[src/rtl/urv_console_tx_if.sv]
// CPU data-port bundle for the console transmitter.
// Handshake: store/load are levels held by the CPU until the matching one-cycle
// done pulse; a still-held request is only recognised again after that done cycle.
interface urv_console_tx_if;
    logic [31:0] dm_addr_i;
    logic [31:0] dm_data_s_i;
    logic [3:0]  dm_data_select_i;
    logic        dm_store_i;
    logic        dm_load_i;
    logic [31:0] dm_data_l_o;
    logic        dm_store_done_o;
    logic        dm_load_done_o;

    modport master (
        output dm_addr_i, dm_data_s_i, dm_data_select_i, dm_store_i, dm_load_i,
        input  dm_data_l_o, dm_store_done_o, dm_load_done_o
    );

    modport slave (
        input  dm_addr_i, dm_data_s_i, dm_data_select_i, dm_store_i, dm_load_i,
        output dm_data_l_o, dm_store_done_o, dm_load_done_o
    );
endinterface

[src/rtl/urv_console_tx.sv]
// Memory-mapped console UART transmitter: data/status registers, byte FIFO
// and an 8N1 serialiser with a registered txd output.
module urv_console_tx #(
    parameter logic [31:0] g_base_addr  = 32'h0010_0000,
    parameter int          g_clk_div    = 16,
    parameter int          g_fifo_depth = 16
) (
    input  logic             clk_i,
    input  logic             rst_i,
    urv_console_tx_if.slave  dm,
    output logic             txd_o,
    output logic [1:0]       o_fsm_state
);
    localparam int              c_aw        = $clog2(g_fifo_depth);
    localparam logic [31:0]     c_stat_addr = g_base_addr + 32'd4;
    localparam logic [15:0]     c_div_m1    = 16'(g_clk_div - 1);
    localparam logic [c_aw:0]   c_depth     = (c_aw + 1)'(g_fifo_depth);
    localparam logic [c_aw:0]   c_cnt_one   = (c_aw + 1)'(1);
    localparam logic [c_aw-1:0] c_ptr_one   = c_aw'(1);

    typedef enum logic [1:0] {ST_IDLE, ST_START, ST_DATA, ST_STOP} state_t;

    state_t          r_state;
    logic [15:0]     r_timer;
    logic [2:0]      r_bit_idx;
    logic [7:0]      r_shift;
    logic            r_txd;
    logic [7:0]      r_mem [g_fifo_depth];
    logic [c_aw-1:0] r_wr_ptr;
    logic [c_aw-1:0] r_rd_ptr;
    logic [c_aw:0]   r_count;
    logic            r_store_done;
    logic            r_load_done;
    logic [31:0]     r_load_data;

    logic        w_sel_data;
    logic        w_sel_stat;
    logic        w_full;
    logic        w_empty;
    logic        w_busy;
    logic        w_st_acc;
    logic        w_ld_acc;
    logic        w_push;
    logic        w_pop;
    logic [31:0] w_status;
    logic        w_unused;

    assign w_sel_data = (dm.dm_addr_i[31:2] == g_base_addr[31:2]);
    assign w_sel_stat = (dm.dm_addr_i[31:2] == c_stat_addr[31:2]);
    assign w_full     = (r_count == c_depth);
    assign w_empty    = (r_count == '0);
    assign w_busy     = (r_state != ST_IDLE);
    assign w_status   = {15'd0, 9'(r_count), 5'd0, w_empty, w_full, w_busy};

    // The done register blocks re-acceptance of a request still held during its done cycle.
    assign w_st_acc = dm.dm_store_i && !r_store_done &&
                      (w_sel_stat || (w_sel_data && (!dm.dm_data_select_i[0] || !w_full)));
    assign w_ld_acc = dm.dm_load_i && !r_load_done && (w_sel_stat || w_sel_data);
    assign w_push   = w_st_acc && w_sel_data && dm.dm_data_select_i[0];
    assign w_pop    = (r_state == ST_IDLE) && !w_empty;

    assign w_unused = &{1'b0, dm.dm_addr_i[1:0], dm.dm_data_s_i[31:8], dm.dm_data_select_i[3:1]};

    always_ff @(posedge clk_i) begin
        if (rst_i) begin
            r_store_done <= 1'b0;
            r_load_done  <= 1'b0;
            r_load_data  <= '0;
        end else begin
            r_store_done <= w_st_acc;
            r_load_done  <= w_ld_acc;
            if (w_ld_acc) begin
                r_load_data <= w_sel_stat ? w_status : 32'd0;
            end
        end
    end

    always_ff @(posedge clk_i) begin
        if (w_push) begin
            r_mem[r_wr_ptr] <= dm.dm_data_s_i[7:0];
        end
    end

    always_ff @(posedge clk_i) begin
        if (rst_i) begin
            r_wr_ptr <= '0;
            r_rd_ptr <= '0;
            r_count  <= '0;
        end else begin
            if (w_push) r_wr_ptr <= r_wr_ptr + c_ptr_one;
            if (w_pop)  r_rd_ptr <= r_rd_ptr + c_ptr_one;
            case ({w_push, w_pop})
                2'b10:   r_count <= r_count + c_cnt_one;
                2'b01:   r_count <= r_count - c_cnt_one;
                default: r_count <= r_count;
            endcase
        end
    end

    // txd follows the state registered one cycle earlier, so each bit lags its state by one clock.
    always_ff @(posedge clk_i) begin
        if (rst_i) begin
            r_state   <= ST_IDLE;
            r_timer   <= '0;
            r_bit_idx <= '0;
            r_shift   <= '0;
            r_txd     <= 1'b1;
        end else begin
            case (r_state)
                ST_IDLE: begin
                    r_txd <= 1'b1;
                    if (w_pop) begin
                        r_shift <= r_mem[r_rd_ptr];
                        r_timer <= c_div_m1;
                        r_state <= ST_START;
                    end
                end
                ST_START: begin
                    r_txd <= 1'b0;
                    if (r_timer == '0) begin
                        r_timer   <= c_div_m1;
                        r_bit_idx <= '0;
                        r_state   <= ST_DATA;
                    end else begin
                        r_timer <= r_timer - 16'd1;
                    end
                end
                ST_DATA: begin
                    r_txd <= r_shift[r_bit_idx];
                    if (r_timer == '0) begin
                        r_timer <= c_div_m1;
                        if (r_bit_idx == 3'd7) begin
                            r_state <= ST_STOP;
                        end else begin
                            r_bit_idx <= r_bit_idx + 3'd1;
                        end
                    end else begin
                        r_timer <= r_timer - 16'd1;
                    end
                end
                default: begin
                    r_txd <= 1'b1;
                    if (r_timer == '0) begin
                        r_state <= ST_IDLE;
                    end else begin
                        r_timer <= r_timer - 16'd1;
                    end
                end
            endcase
        end
    end

    assign txd_o              = r_txd;
    assign o_fsm_state        = r_state;
    assign dm.dm_data_l_o     = r_load_data;
    assign dm.dm_store_done_o = r_store_done;
    assign dm.dm_load_done_o  = r_load_done;
endmodule

[src/flat_wrapper.sv]
// flat-port wrapper written by rule: the top's interface ports become plain ports
module urv_console_tx_flat 
#(
    parameter logic [31:0] g_base_addr  = 32'h0010_0000,
    parameter int          g_clk_div    = 16,
    parameter int          g_fifo_depth = 16
)
  (clk_i, rst_i, txd_o, o_fsm_state, dm_dm_addr_i, dm_dm_data_s_i, dm_dm_data_select_i, dm_dm_store_i, dm_dm_load_i, dm_dm_data_l_o, dm_dm_store_done_o, dm_dm_load_done_o);
  urv_console_tx_if dm_i ();
  input  logic clk_i;
  input  logic rst_i;
  output logic txd_o;
  output logic [1:0] o_fsm_state;
  input wire logic [$bits(dm_i.dm_addr_i)-1:0] dm_dm_addr_i;
  input wire logic [$bits(dm_i.dm_data_s_i)-1:0] dm_dm_data_s_i;
  input wire logic [$bits(dm_i.dm_data_select_i)-1:0] dm_dm_data_select_i;
  input wire logic [$bits(dm_i.dm_store_i)-1:0] dm_dm_store_i;
  input wire logic [$bits(dm_i.dm_load_i)-1:0] dm_dm_load_i;
  output wire logic [$bits(dm_i.dm_data_l_o)-1:0] dm_dm_data_l_o;
  output wire logic [$bits(dm_i.dm_store_done_o)-1:0] dm_dm_store_done_o;
  output wire logic [$bits(dm_i.dm_load_done_o)-1:0] dm_dm_load_done_o;
  assign dm_i.dm_addr_i = dm_dm_addr_i;
  assign dm_i.dm_data_s_i = dm_dm_data_s_i;
  assign dm_i.dm_data_select_i = dm_dm_data_select_i;
  assign dm_i.dm_store_i = dm_dm_store_i;
  assign dm_i.dm_load_i = dm_dm_load_i;
  assign dm_dm_data_l_o = dm_i.dm_data_l_o;
  assign dm_dm_store_done_o = dm_i.dm_store_done_o;
  assign dm_dm_load_done_o = dm_i.dm_load_done_o;
  urv_console_tx #(.g_base_addr(g_base_addr), .g_clk_div(g_clk_div), .g_fifo_depth(g_fifo_depth)) u_core (.clk_i(clk_i), .rst_i(rst_i), .dm(dm_i), .txd_o(txd_o), .o_fsm_state(o_fsm_state));
endmodule
[config.mk]
export PLATFORM = ihp-sg13g2
export DESIGN_NAME = urv_console_tx_flat
export DESIGN_NICKNAME = d
export VERILOG_FILES = /design/src/rtl/urv_console_tx_if.sv /design/src/rtl/urv_console_tx.sv /design/src/flat_wrapper.sv
export SDC_FILE = /design/constraint.sdc
export NUM_CORES = 1
export LEC_CHECK = 0
export BUFFER_PORTS_ARGS = -buffer_cell sg13g2_buf_2
export CORE_MARGIN = 20
export CORE_UTILIZATION = 35
export DETAILED_ROUTE_END_ITERATION = 10
export GPL_ROUTABILITY_DRIVEN = 0
export PLACE_DENSITY = 0.65
export SLEW_MARGIN = 0
export SYNTH_ARGS = -nofsm -noshare
export SYNTH_HDL_FRONTEND = slang
export SYNTH_SLANG_ARGS = --single-unit
[constraint.sdc]
create_clock -name clk_i -period 1.6 [get_ports clk_i]
set_input_delay 0 -clock clk_i [delete_from_list [all_inputs] [get_ports clk_i]]
set_output_delay 0 -clock clk_i [all_outputs]
set_load 0.05 [all_outputs]
==> flow_metrics.env, run 1 <==
export IMPL_status="complete, but fails checks"
export IMPL_violations="max-fanout violations"
export IMPL_arrival_ns=1.72
export IMPL_timing_fmax_mhz=679
export IMPL_row_count=56
export IMPL_numCtsBuffers=49
export IMPL_num_nets_final=1102
export IMPL_synth_seq_cells=181
export IMPL_cts_tree="built"
export IMPL_syn_to_final_growth_pct=21.7
export IMPL_taps=0
export IMPL_grt_pass1_wl_um=42500
export IMPL_synth_ff_type="dfrbpq_1"
export IMPL_clock_latency_ns=0.37
export IMPL_cts_max_level=5
export IMPL_drc_errors=0
export IMPL_comb_power_share=0.165
export IMPL_clk_pin_slew_ns=0.03
export IMPL_path_common_cell="nor4_2"
export IMPL_required_ns=1.85
export IMPL_top_layer_used="Metal4"
export IMPL_p_int_mw=10.5
export IMPL_drive_gt1_frac=0.139
export IMPL_synth_simple_area_share=0.103
export IMPL_powerDensity_nw_per_um2=659
export IMPL_endpoint_kind="flip-flop"
export IMPL_dr_wl_metal3_um=12500
export IMPL_post_synth_top_count_cell="dfrbpq_1"
export IMPL_synth_top_area_frac=0.541
export IMPL_crit_path_top_delay_cell="dfrbpq_1"
export IMPL_initial_core_util=0.358
export IMPL_crit_path_start_kind="flip-flop"
export IMPL_yosys_warnings=1
export IMPL_cp_num_buf_inv=2
export IMPL_rsz0062_at_grt="no"
export IMPL_hold_class="input port to flip-flop"
export IMPL_maxCapViolations=0
export IMPL_diodes=0
export IMPL_metal2Wirelength_um=14900
export IMPL_leakagePower_nw=1740
export IMPL_irDropWorstVdd_mv=6.04
export IMPL_root_buffer="buf_8"
export IMPL_power_total_mw=13.1
export IMPL_vias=5751
export IMPL_clockBufferDepth=3
export IMPL_yosys_mux_area_fraction=0.248
export IMPL_power_switching_mw=2.64
export IMPL_ys_seq_area_frac=0.541
export IMPL_synth_xor_area_share=0.00974
export IMPL_routed_wl_um=27700
export IMPL_viasPerCell=5.54
export IMPL_place_hpwl_um=20400
export IMPL_io_pins=109
export IMPL_maxSlewViolCount=0
export IMPL_critPathKind="flip-flop to flip-flop"
export IMPL_skew_ns=0.00566
export IMPL_slew_headroom=0.819
export IMPL_die_x_um=256
export IMPL_ant_nets=0
export IMPL_synth_common_cells="dfrbpq_1, mux2_1, buf_1"
export IMPL_swShare=0.201
export IMPL_synth_compound_area_frac=0.0347
export IMPL_crit_family="simple AND/OR/NAND/NOR gates"
export IMPL_die_area_sq_um=65700
export IMPL_synth_area_top_cells="dfrbpq_1, mux2_1, mux4_1"
export IMPL_antenna_found_initial=0
export IMPL_wl_metal4_um=250
export IMPL_hold_viol=0
export IMPL_yosys_area_top_type="dfrbpq_1"
export IMPL_n_fill_cell=2625
export IMPL_setup_tns_ns=0
export IMPL_yosys_cell_types_count=35
export IMPL_syn_avg_cell_area_sq_um=22.5
export IMPL_grt_pass1_vias=6299
export IMPL_synth_comb_area_leader="multiplexers"
export IMPL_drtPass1Iterations=4
export IMPL_grt_usage=0.0562
export IMPL_period_share=0.920
export IMPL_max_stage_delay_ns=0.22
export IMPL_grt_max_degree=17
export IMPL_overflow=0
export IMPL_synth_cells=727
export IMPL_drtIter0Drc=202
export IMPL_clkPwrFrac=0.338
export IMPL_period_minus_slack_ns=1.47
export IMPL_synth_area_sq_um=16400
export IMPL_die_y_um=256
export IMPL_avgRoutedWirePerCell_um=26.6
export IMPL_cp_max_fo=8
export IMPL_port_buffers=55
export IMPL_drv_fanout=1
export IMPL_setup_viol=0
export IMPL_worst_pin_slew_ns=0.454
export IMPL_cts_sinks=181
export IMPL_utilization=0.436
export IMPL_seq_power_share=0.497
export IMPL_cp_cell_sequence="nor4_2 -> and2_1 -> nor4_2 -> and2_2 -> buf_1 -> nand4_1 -> buf_2 -> mux2_1"
export IMPL_core_area_sq_um=45700
-- placed cells by master, fill, tap and decap left out, types with 2 or more instances in the layout --
| cell | n |
|---|---|
| nor3_2 | 2 |
| nor3_1 | 9 |
| xor2_1 | 6 |
| dfrbpq_1 | 181 |
| mux2_1 | 136 |
| nand4_1 | 7 |
| and4_1 | 2 |
| or2_1 | 2 |
| inv_1 | 25 |
| buf_16 | 16 |
| tielo | 24 |
| buf_2 | 72 |
| a22oi_1 | 9 |
| buf_4 | 8 |
| nand2_1 | 31 |
| nor4_1 | 7 |
| o21ai_1 | 20 |
| nand3_1 | 29 |
| nand2b_1 | 16 |
| or4_1 | 3 |
| nand3b_1 | 2 |
| nor2_1 | 33 |
| tiehi | 181 |
| and2_1 | 4 |
| buf_1 | 55 |
| buf_8 | 36 |
| xnor2_1 | 5 |
| dlygate4sd3_1 | 13 |
| nor4_2 | 8 |
| mux4_1 | 42 |
| nor2b_1 | 17 |
| and3_1 | 4 |
| a21oi_1 | 29 |
-- stage by stage --
| stage | worst slack, ns | instances | hold slack [ns] | cell area (sq um) |
|---|---|---|---|---|
| after floorplan | 0.287 | 930 | 0.115 | 17900 |
| after global placement | 0.0557 | 965 | 0.200 | 18100 |
| after detailed placement | 0.0383 | 965 | 0.204 | 18100 |
| after CTS | 0.0164 | 1038 | 0.0737 | 19900 |
| after global routing | 0.0168 | 1039 | 0.0571 | 19900 |
| final | 0.128 | 1039 | 0.0601 | 19900 |
-- final cells by class --
| class | count | area [sq um] | share of cell area |
|---|---|---|---|
| Inverter | 14 | 76.2 | 0.00382 |
| Sequential cell | 181 | 8870 | 0.444 |
| Timing Repair Buffer | 151 | 1450 | 0.0728 |
| Clock buffer | 49 | 1500 | 0.0754 |
| Clock inverter | 11 | 59.9 | 0.00300 |
| Tie cell | 205 | 1490 | 0.0746 |
| Multi-Input combinational cell | 428 | 6500 | 0.326 |
-- worst min-delay path, delay by kind of cell --
kind / cells / cell delay, ns
simple gates: 4 / 0.26
xor+xnor: 1 / 0.08
buf+inv: 1 / 0.06
-- routing by layer --
| layer | up-vias | global-route usage |
|---|---|---|
| Metal1 | 3157 | - |
| Metal2 | 2550 | 0.136 |
| Metal3 | 44 | 0.0930 |
| Metal4 | 0 | 0 |
| Metal5 | - | 0 |
-- final timing paths --
kind                                     endpoint  slack (ns)                             from  cells past startpoint
hold / removal    u_core.r_wr_ptr[0]$_SDFFE_PP0P_        0.06           dm_dm_data_select_i[0]                      6
hold reg to reg   u_core.r_timer[15]$_SDFFE_PP0P_        0.29  u_core.r_timer[15]$_SDFFE_PP0P_                      2
setup / recovery    u_core.r_mem[12][5]$_DFFE_PP_        0.13   u_core.r_count[3]$_SDFFE_PP0P_                      8
setup reg to reg    u_core.r_mem[12][5]$_DFFE_PP_        0.13   u_core.r_count[3]$_SDFFE_PP0P_                      8
-- state kept, by name (all words and copies together), names as in the netlist, 2 cells and up --
| register | cells |
|---|---|
| u_core.r_bit_idx | 3 |
| u_core.dm.dm_data_l_o | 8 |
| u_core.r_rd_ptr | 4 |
| u_core.r_count | 5 |
| u_core.r_timer | 16 |
| u_core.r_wr_ptr | 4 |
| u_core.r_mem | 128 |
| u_core.o_fsm_state | 2 |
| u_core.r_shift | 8 |
-- repair_timing --
action                                  4_1_cts  5_1_grt
setup buffers                                 0        1
endpoints found under the setup margin        0       72
endpoints found under the hold margin        79        0
gates resized for setup                       0        5
hold buffers                                 13        0
-- power groups by stage --
stage | Clock, mW | Combinational, mW | Sequential (mW)
finish | 4.44 | 2.17 | 6.53
global route | 4.69 | 2.35 | 6.55
CTS | 4.49 | 2.14 | 6.53
detailed placement | 0 | 2.11 | 6.59
global placement | 0 | 2.09 | 6.58
floorplan | 0 | 1.76 | 6.55
-- cells by family (layout without fill, tap and decap cells) --
group                     Yosys count  count (layout)
and+or+nand+nor                   179             179
xor gates and xnor gates           11              11
muxes                             178             178
AOI/OAI and AO/OA                  60              60
other                               2             205
DFF                               181             181
buffers and inverters             116             225
No activity file was read; power rests on OpenSTA's default activity.
==> run 2, diff against run 1 <==
- PLACE_DENSITY: 0.65 -> 0.52
- TNS_END_PERCENT: not set -> 100
- clock period: 1.6 -> 1.35 ns (I/O delays scaled with it)
==> run 2 against run 1 <==
Net effect: the run still ends with max-fanout violations unresolved; worst hold slack worse by 0.0075 ns; register-to-register slack got worse by 0.05 ns; clock skew is 0.0026 ns higher; non-clock buffer count grew 37; critical path type unchanged; highest routed layer unchanged.
==> flow_metrics.env, run 2 (synthesized netlist as in run 1, its figures left out) <==
export IMPL_place_hpwl_um=21400
export IMPL_irDropWorstVdd_mv=11.9
export IMPL_io_pins=109
export IMPL_port_buffers=55
export IMPL_worst_pin_slew_ns=0.263
export IMPL_overflow=0
export IMPL_grt_usage=0.0569
export IMPL_skew_ns=0.00826
export IMPL_taps=0
export IMPL_drive_gt1_frac=0.157
export IMPL_avgRoutedWirePerCell_um=25.8
export IMPL_utilization=0.447
export IMPL_initial_core_util=0.358
export IMPL_vias=5847
export IMPL_core_area_sq_um=45700
export IMPL_clockBufferDepth=3
export IMPL_clock_latency_ns=0.37
export IMPL_hold_viol=0
export IMPL_die_area_sq_um=65700
export IMPL_cts_tree="built"
export IMPL_ant_nets=0
export IMPL_fin_area_sq_um=20400
export IMPL_grt_pass1_wl_um=43300
export IMPL_layout_commonest_cell="tiehi"
export IMPL_diodes=0
export IMPL_hold_class="input port to flip-flop"
export IMPL_crit_path_start_kind="flip-flop"
export IMPL_period_minus_slack_ns=1.27
export IMPL_status="complete, but fails checks"
export IMPL_viasPerCell=5.43
export IMPL_cp_num_buf_inv=3
export IMPL_die_x_um=256
export IMPL_routed_wl_um=27800
export IMPL_cp_cell_sequence="nor4_2 -> and2_1 -> nor4_2 -> and2_1 -> buf_8 -> buf_8 -> nand3_1 -> buf_4 -> mux2_1"
export IMPL_setup_viol=0
export IMPL_cts_sinks=181
export IMPL_drv_fanout=1
export IMPL_required_ns=1.60
export IMPL_final_cell_mix="tiehi, dfrbpq_1, mux2_1, buf_1, buf_2"
export IMPL_row_count=56
export IMPL_crit_family="simple AND/OR/NAND/NOR gates"
export IMPL_syn_to_final_growth_pct=24.7
export IMPL_grt_max_degree=17
export IMPL_largest_reg_flops=128
export IMPL_maxSlewViolCount=0
export IMPL_powerDensity_nw_per_um2=780
export IMPL_die_y_um=256
export IMPL_placed_area_sq_um=18600
export IMPL_drc_errors=0
export IMPL_violations="max-fanout violations"
export IMPL_cts_max_level=5
export IMPL_top_register="u_core.r_mem"
export IMPL_clk_pin_slew_ns=0.03
export IMPL_rsz0062_at_grt="yes"
export IMPL_root_buffer="buf_8"
export IMPL_endpoint_kind="flip-flop"
export IMPL_timing_fmax_mhz=785
export IMPL_grt_pass1_vias=6481
export IMPL_drtIter0Drc=173
export IMPL_drtPass1Iterations=4
export IMPL_cp_max_fo=8
export IMPL_slew_headroom=0.895
export IMPL_arrival_ns=1.52
export IMPL_top_regs="u_core.r_mem x128, u_core.r_timer x16"
export IMPL_crit_path_top_delay_cell="dfrbpq_2"
export IMPL_numCtsBuffers=49
export IMPL_leakagePower_nw=1710
export IMPL_period_share=0.943
export IMPL_antenna_found_initial=0
export IMPL_max_stage_delay_ns=0.18
export IMPL_maxCapViolations=0
export IMPL_critPathKind="flip-flop to flip-flop"
export IMPL_num_nets_final=1139
## run 2: cell type report
type	count	area (sq um)
inverters	14	76.2
clock inverters	11	59.9
multi-input cells	428	6520
fillers	2642	25300
repair buffers	188	1910
flip-flops and latches	181	8870
clock buffers	49	1500
tie cells	205	1490
## run 2: through the flow
| step | setup WS (ns) | instances | hold WS, ns | total power, mW | TNS [ns] |
|---|---|---|---|---|---|
| after floorplan | 0.0368 | 930 | 0.115 | 9.85 | 0 |
| after global routing | -0.0100 | 1076 | 0.0658 | 16.5 | -0.0162 |
| final | 0.0767 | 1076 | 0.0526 | 15.9 | 0 |
| after global placement | -0.0336 | 998 | 0.224 | 10.6 | -0.267 |
| after CTS | 0.00656 | 1072 | 0.0437 | 15.9 | 0 |
| after detailed placement | -0.0374 | 998 | 0.212 | 10.6 | -0.201 |
## run 2: path summary, 6_finish.rpt
path	from	to	slack [ns]	depth (start not counted)
max reg2reg	u_core.r_count[0]$_SDFFE_PP0P_	u_core.r_mem[3][2]$_DFFE_PP_	0.08	9
min reg2reg	u_core.r_timer[15]$_SDFFE_PP0P_	u_core.r_timer[15]$_SDFFE_PP0P_	0.29	2
min	dm_dm_addr_i[10]	u_core.dm.dm_load_done_o$_SDFF_PP0_	0.05	5
max	u_core.r_count[0]$_SDFFE_PP0P_	u_core.r_mem[3][2]$_DFFE_PP_	0.08	9
## run 2: layer usage
layer   vias up  wire length, um  global-route usage
Metal3       31            12300              0.0931
Metal5        -                0                   0
Metal1     3232                -                   -
Metal4        0              153                   0
Metal2     2584            15300               0.139
## run 2: report_power, final
part,switching [mW],internal [mW]
logic,1.40,1.58
clock network,1.73,3.54
registers,0.107,7.56
## run 2: what timing repair did
action,4_1_cts,5_1_grt
hold endpoints to repair,97,0
setup endpoints to repair,4,125
resized for setup,2,12
pin swaps,0,8
setup buffers,1,4
hold buffers,13,0
## run 2: worst min-delay path: stages
cell and delay [ns]:
buf_2 0.06, nor3_2 0.03, and4_1 0.09, buf_2 0.11, and3_1 0.09
==> run 3, diff against run 2 <==
- CORE_MARGIN: 20 -> not set
==> run 3 against run 2 <==
Net effect: the run still ends with max-fanout violations unresolved; register-to-register slack about the same; die area down 3.9%; via count up 0.86%; critical path depth is the same; clock power barely moved; power is 0.20% lower; critical endpoint is now u_core.r_mem[0][0]$_DFFE_PP_; sequential cell count unchanged.
==> flow_metrics.env, run 3 (synthesized netlist as in run 1, its figures left out) <==
export IMPL_status="complete, but fails checks"
export IMPL_violations="max-fanout violations"
export IMPL_slew_headroom=0.897
export IMPL_drv_fanout=1
export IMPL_period_minus_slack_ns=1.28
export IMPL_skew_ns=0.00398
export IMPL_cts_sinks=181
export IMPL_row_count=56
export IMPL_drtIter0Drc=231
export IMPL_cts_max_level=5
export IMPL_ant_nets=0
export IMPL_cp_max_fo=8
export IMPL_die_y_um=251
export IMPL_n_fill_cell=2645
export IMPL_top_register="u_core.r_mem"
export IMPL_initial_core_util=0.358
export IMPL_fin_area_sq_um=20600
export IMPL_vias=5897
export IMPL_arrival_ns=1.53
export IMPL_irDropWorstVdd_mv=19.8
export IMPL_drtPass1Iterations=4
export IMPL_overflow=0
export IMPL_layout_commonest_cell="tiehi"
export IMPL_powerDensity_nw_per_um2=773
export IMPL_diodes=0
export IMPL_maxCapViolations=0
export IMPL_io_pins=109
export IMPL_taps=0
export IMPL_num_nets_final=1146
export IMPL_period_share=0.951
export IMPL_power_switching_mw=3.24
export IMPL_syn_to_final_growth_pct=25.5
export IMPL_top_layer_used="Metal5"
export IMPL_routed_wl_um=28000
export IMPL_critPathKind="flip-flop to flip-flop"
export IMPL_endpoint_kind="flip-flop"
export IMPL_wl_metal4_um=108
export IMPL_power_total_mw=15.9
export IMPL_maxSlewViolCount=0
export IMPL_grt_usage=0.0603
export IMPL_hold_depth=5
export IMPL_crit_path_start_kind="flip-flop"
export IMPL_reg2reg_from="u_core.r_count[2]$_SDFFE_PP0P_"
export IMPL_avgRoutedWirePerCell_um=25.9
export IMPL_numCtsBuffers=49
export IMPL_drc_errors=0
export IMPL_root_buffer="buf_8"
export IMPL_clock_latency_ns=0.37
export IMPL_largest_reg_flops=128
export IMPL_die_x_um=251
export IMPL_required_ns=1.60
export IMPL_viasPerCell=5.45
export IMPL_worst_pin_slew_ns=0.257
export IMPL_clk_pin_slew_ns=0.03
export IMPL_min_delay_worst_endpoint="u_core.dm.dm_load_done_o$_SDFF_PP0_"
export IMPL_port_buffers=55
export IMPL_leakagePower_nw=1700
export IMPL_setup_viol=0
export IMPL_r2r_end="u_core.r_mem[0][0]$_DFFE_PP_"
export IMPL_reg2reg_slack_ns=0.07
export IMPL_comb_power_share=0.187
export IMPL_clockBufferDepth=3
export IMPL_clkPwrFrac=0.331
export IMPL_setup_tns_ns=0
export IMPL_final_cell_mix="tiehi, dfrbpq_1, mux2_1, buf_1, buf_2"
export IMPL_drive_gt1_frac=0.157
export IMPL_place_hpwl_um=21400
export IMPL_seq_power_share=0.481
export IMPL_grt_max_degree=17
export IMPL_grt_pass1_wl_um=44100
export IMPL_core_area_sq_um=45700
export IMPL_dp_cells=1003
export IMPL_swShare=0.204
export IMPL_grt_pass1_vias=6587
export IMPL_cts_tree="built"
export IMPL_fin_hold_ws_ns=0.100
export IMPL_timing_fmax_mhz=779
export IMPL_antenna_found_initial=0
export IMPL_dr_wl_metal3_um=12600
export IMPL_p_int_mw=12.7
export IMPL_hold_class="input port to flip-flop"
export IMPL_seqCellArea_sq_um=8870
export IMPL_fin_cells=1083
export IMPL_die_area_sq_um=63200
export IMPL_top_regs="u_core.r_mem x128, u_core.r_timer x16"
export IMPL_hold_viol=0
export IMPL_r2r_cells=9
export IMPL_multi_input_area_sq_um=6540
export IMPL_hold_start="dm_dm_addr_i[10]"
export IMPL_rsz0062_at_grt="yes"
export IMPL_placed_area_sq_um=18600
export IMPL_metal2Wirelength_um=15300
[run 3: changes by cell type in the layout (fill, tap and decap cells not counted), moves of 2 or more]
| cell | delta |
|---|---|
| a21oi_1 | -2 |
| buf_1 | +9 |
| buf_2 | -3 |
| buf_4 | -4 |
| buf_8 | +4 |
| a21oi_2 | +2 |
[run 3: per-stage QoR]
stage | utilization | setup slack (ns)
after detailed placement | 0.406 | -0.0523
after floorplan | - | 0.0368
after global routing | 0.450 | -0.0418
after CTS | 0.446 | 0.00697
after global placement | 0.406 | -0.0508
final | 0.450 | 0.0666
[run 3: per-layer routing]
layer	GRT usage	vias up
Metal1	-	3253
Metal2	0.144	2608
Metal3	0.101	34
Metal5	0	-
Metal4	0	2
[run 3: what timing repair did]
| action | in CTS | in global routing |
|---|---|---|
| pin swaps | 0 | 10 |
| endpoints found under the hold margin | 87 | 0 |
| setup endpoints to repair | 45 | 145 |
| hold buffers | 13 | 0 |
| setup buffers | 0 | 7 |
| resized for setup | 2 | 23 |
[run 3: area by class of cell]
cell class | count | area share
flip-flops and latches | 181 | 0.431
multi-input cells | 428 | 0.318
repair buffers | 195 | 0.0986
clock buffers | 49 | 0.0731
tie cells | 205 | 0.0723
inverters | 14 | 0.00371
clock inverters | 11 | 0.00291
[run 3: power by group through the flow]
stage	combinational [mW]	clock, mW	sequential, mW
floorplan	2.09	0	7.76
global placement	2.86	0	7.71
detailed placement	2.86	0	7.71
CTS	2.90	5.35	7.65
global route	3.25	5.61	7.67
finish	2.98	5.26	7.65
[run 3: worst max-delay path, cell delays in order, from the launching register on]
cell and delay (ns):
dfrbpq_1 0.19, nor4_2 0.05, and2_1 0.08, nor4_2 0.12
and2_2 0.17, buf_8 0.09, buf_16 0.07, nand3_1 0.12
buf_8 0.14, mux2_1 0.14
[run 3: how the worst max path moves through the flow]
stage	from	end	slack [ns]	cells after the start
2_1_floorplan	u_core.o_fsm_state[1]$_SDFFE_PP0P_	u_core.r_count[3]$_SDFFE_PP0P_	0.04	7
3_5_place_dp	dm_dm_addr_i[11]	u_core.r_mem[14][7]$_DFFE_PP_	-0.05	9
5_1_grt	u_core.r_count[2]$_SDFFE_PP0P_	u_core.r_mem[3][6]$_DFFE_PP_	-0.04	9
6_report	u_core.r_count[2]$_SDFFE_PP0P_	u_core.r_mem[0][0]$_DFFE_PP_	0.07	9
4_1_cts	u_core.r_count[0]$_SDFFE_PP0P_	u_core.r_mem[13][6]$_DFFE_PP_	0.007	8
3_3_place_gp	dm_dm_addr_i[21]	u_core.r_mem[13][6]$_DFFE_PP_	-0.05	9
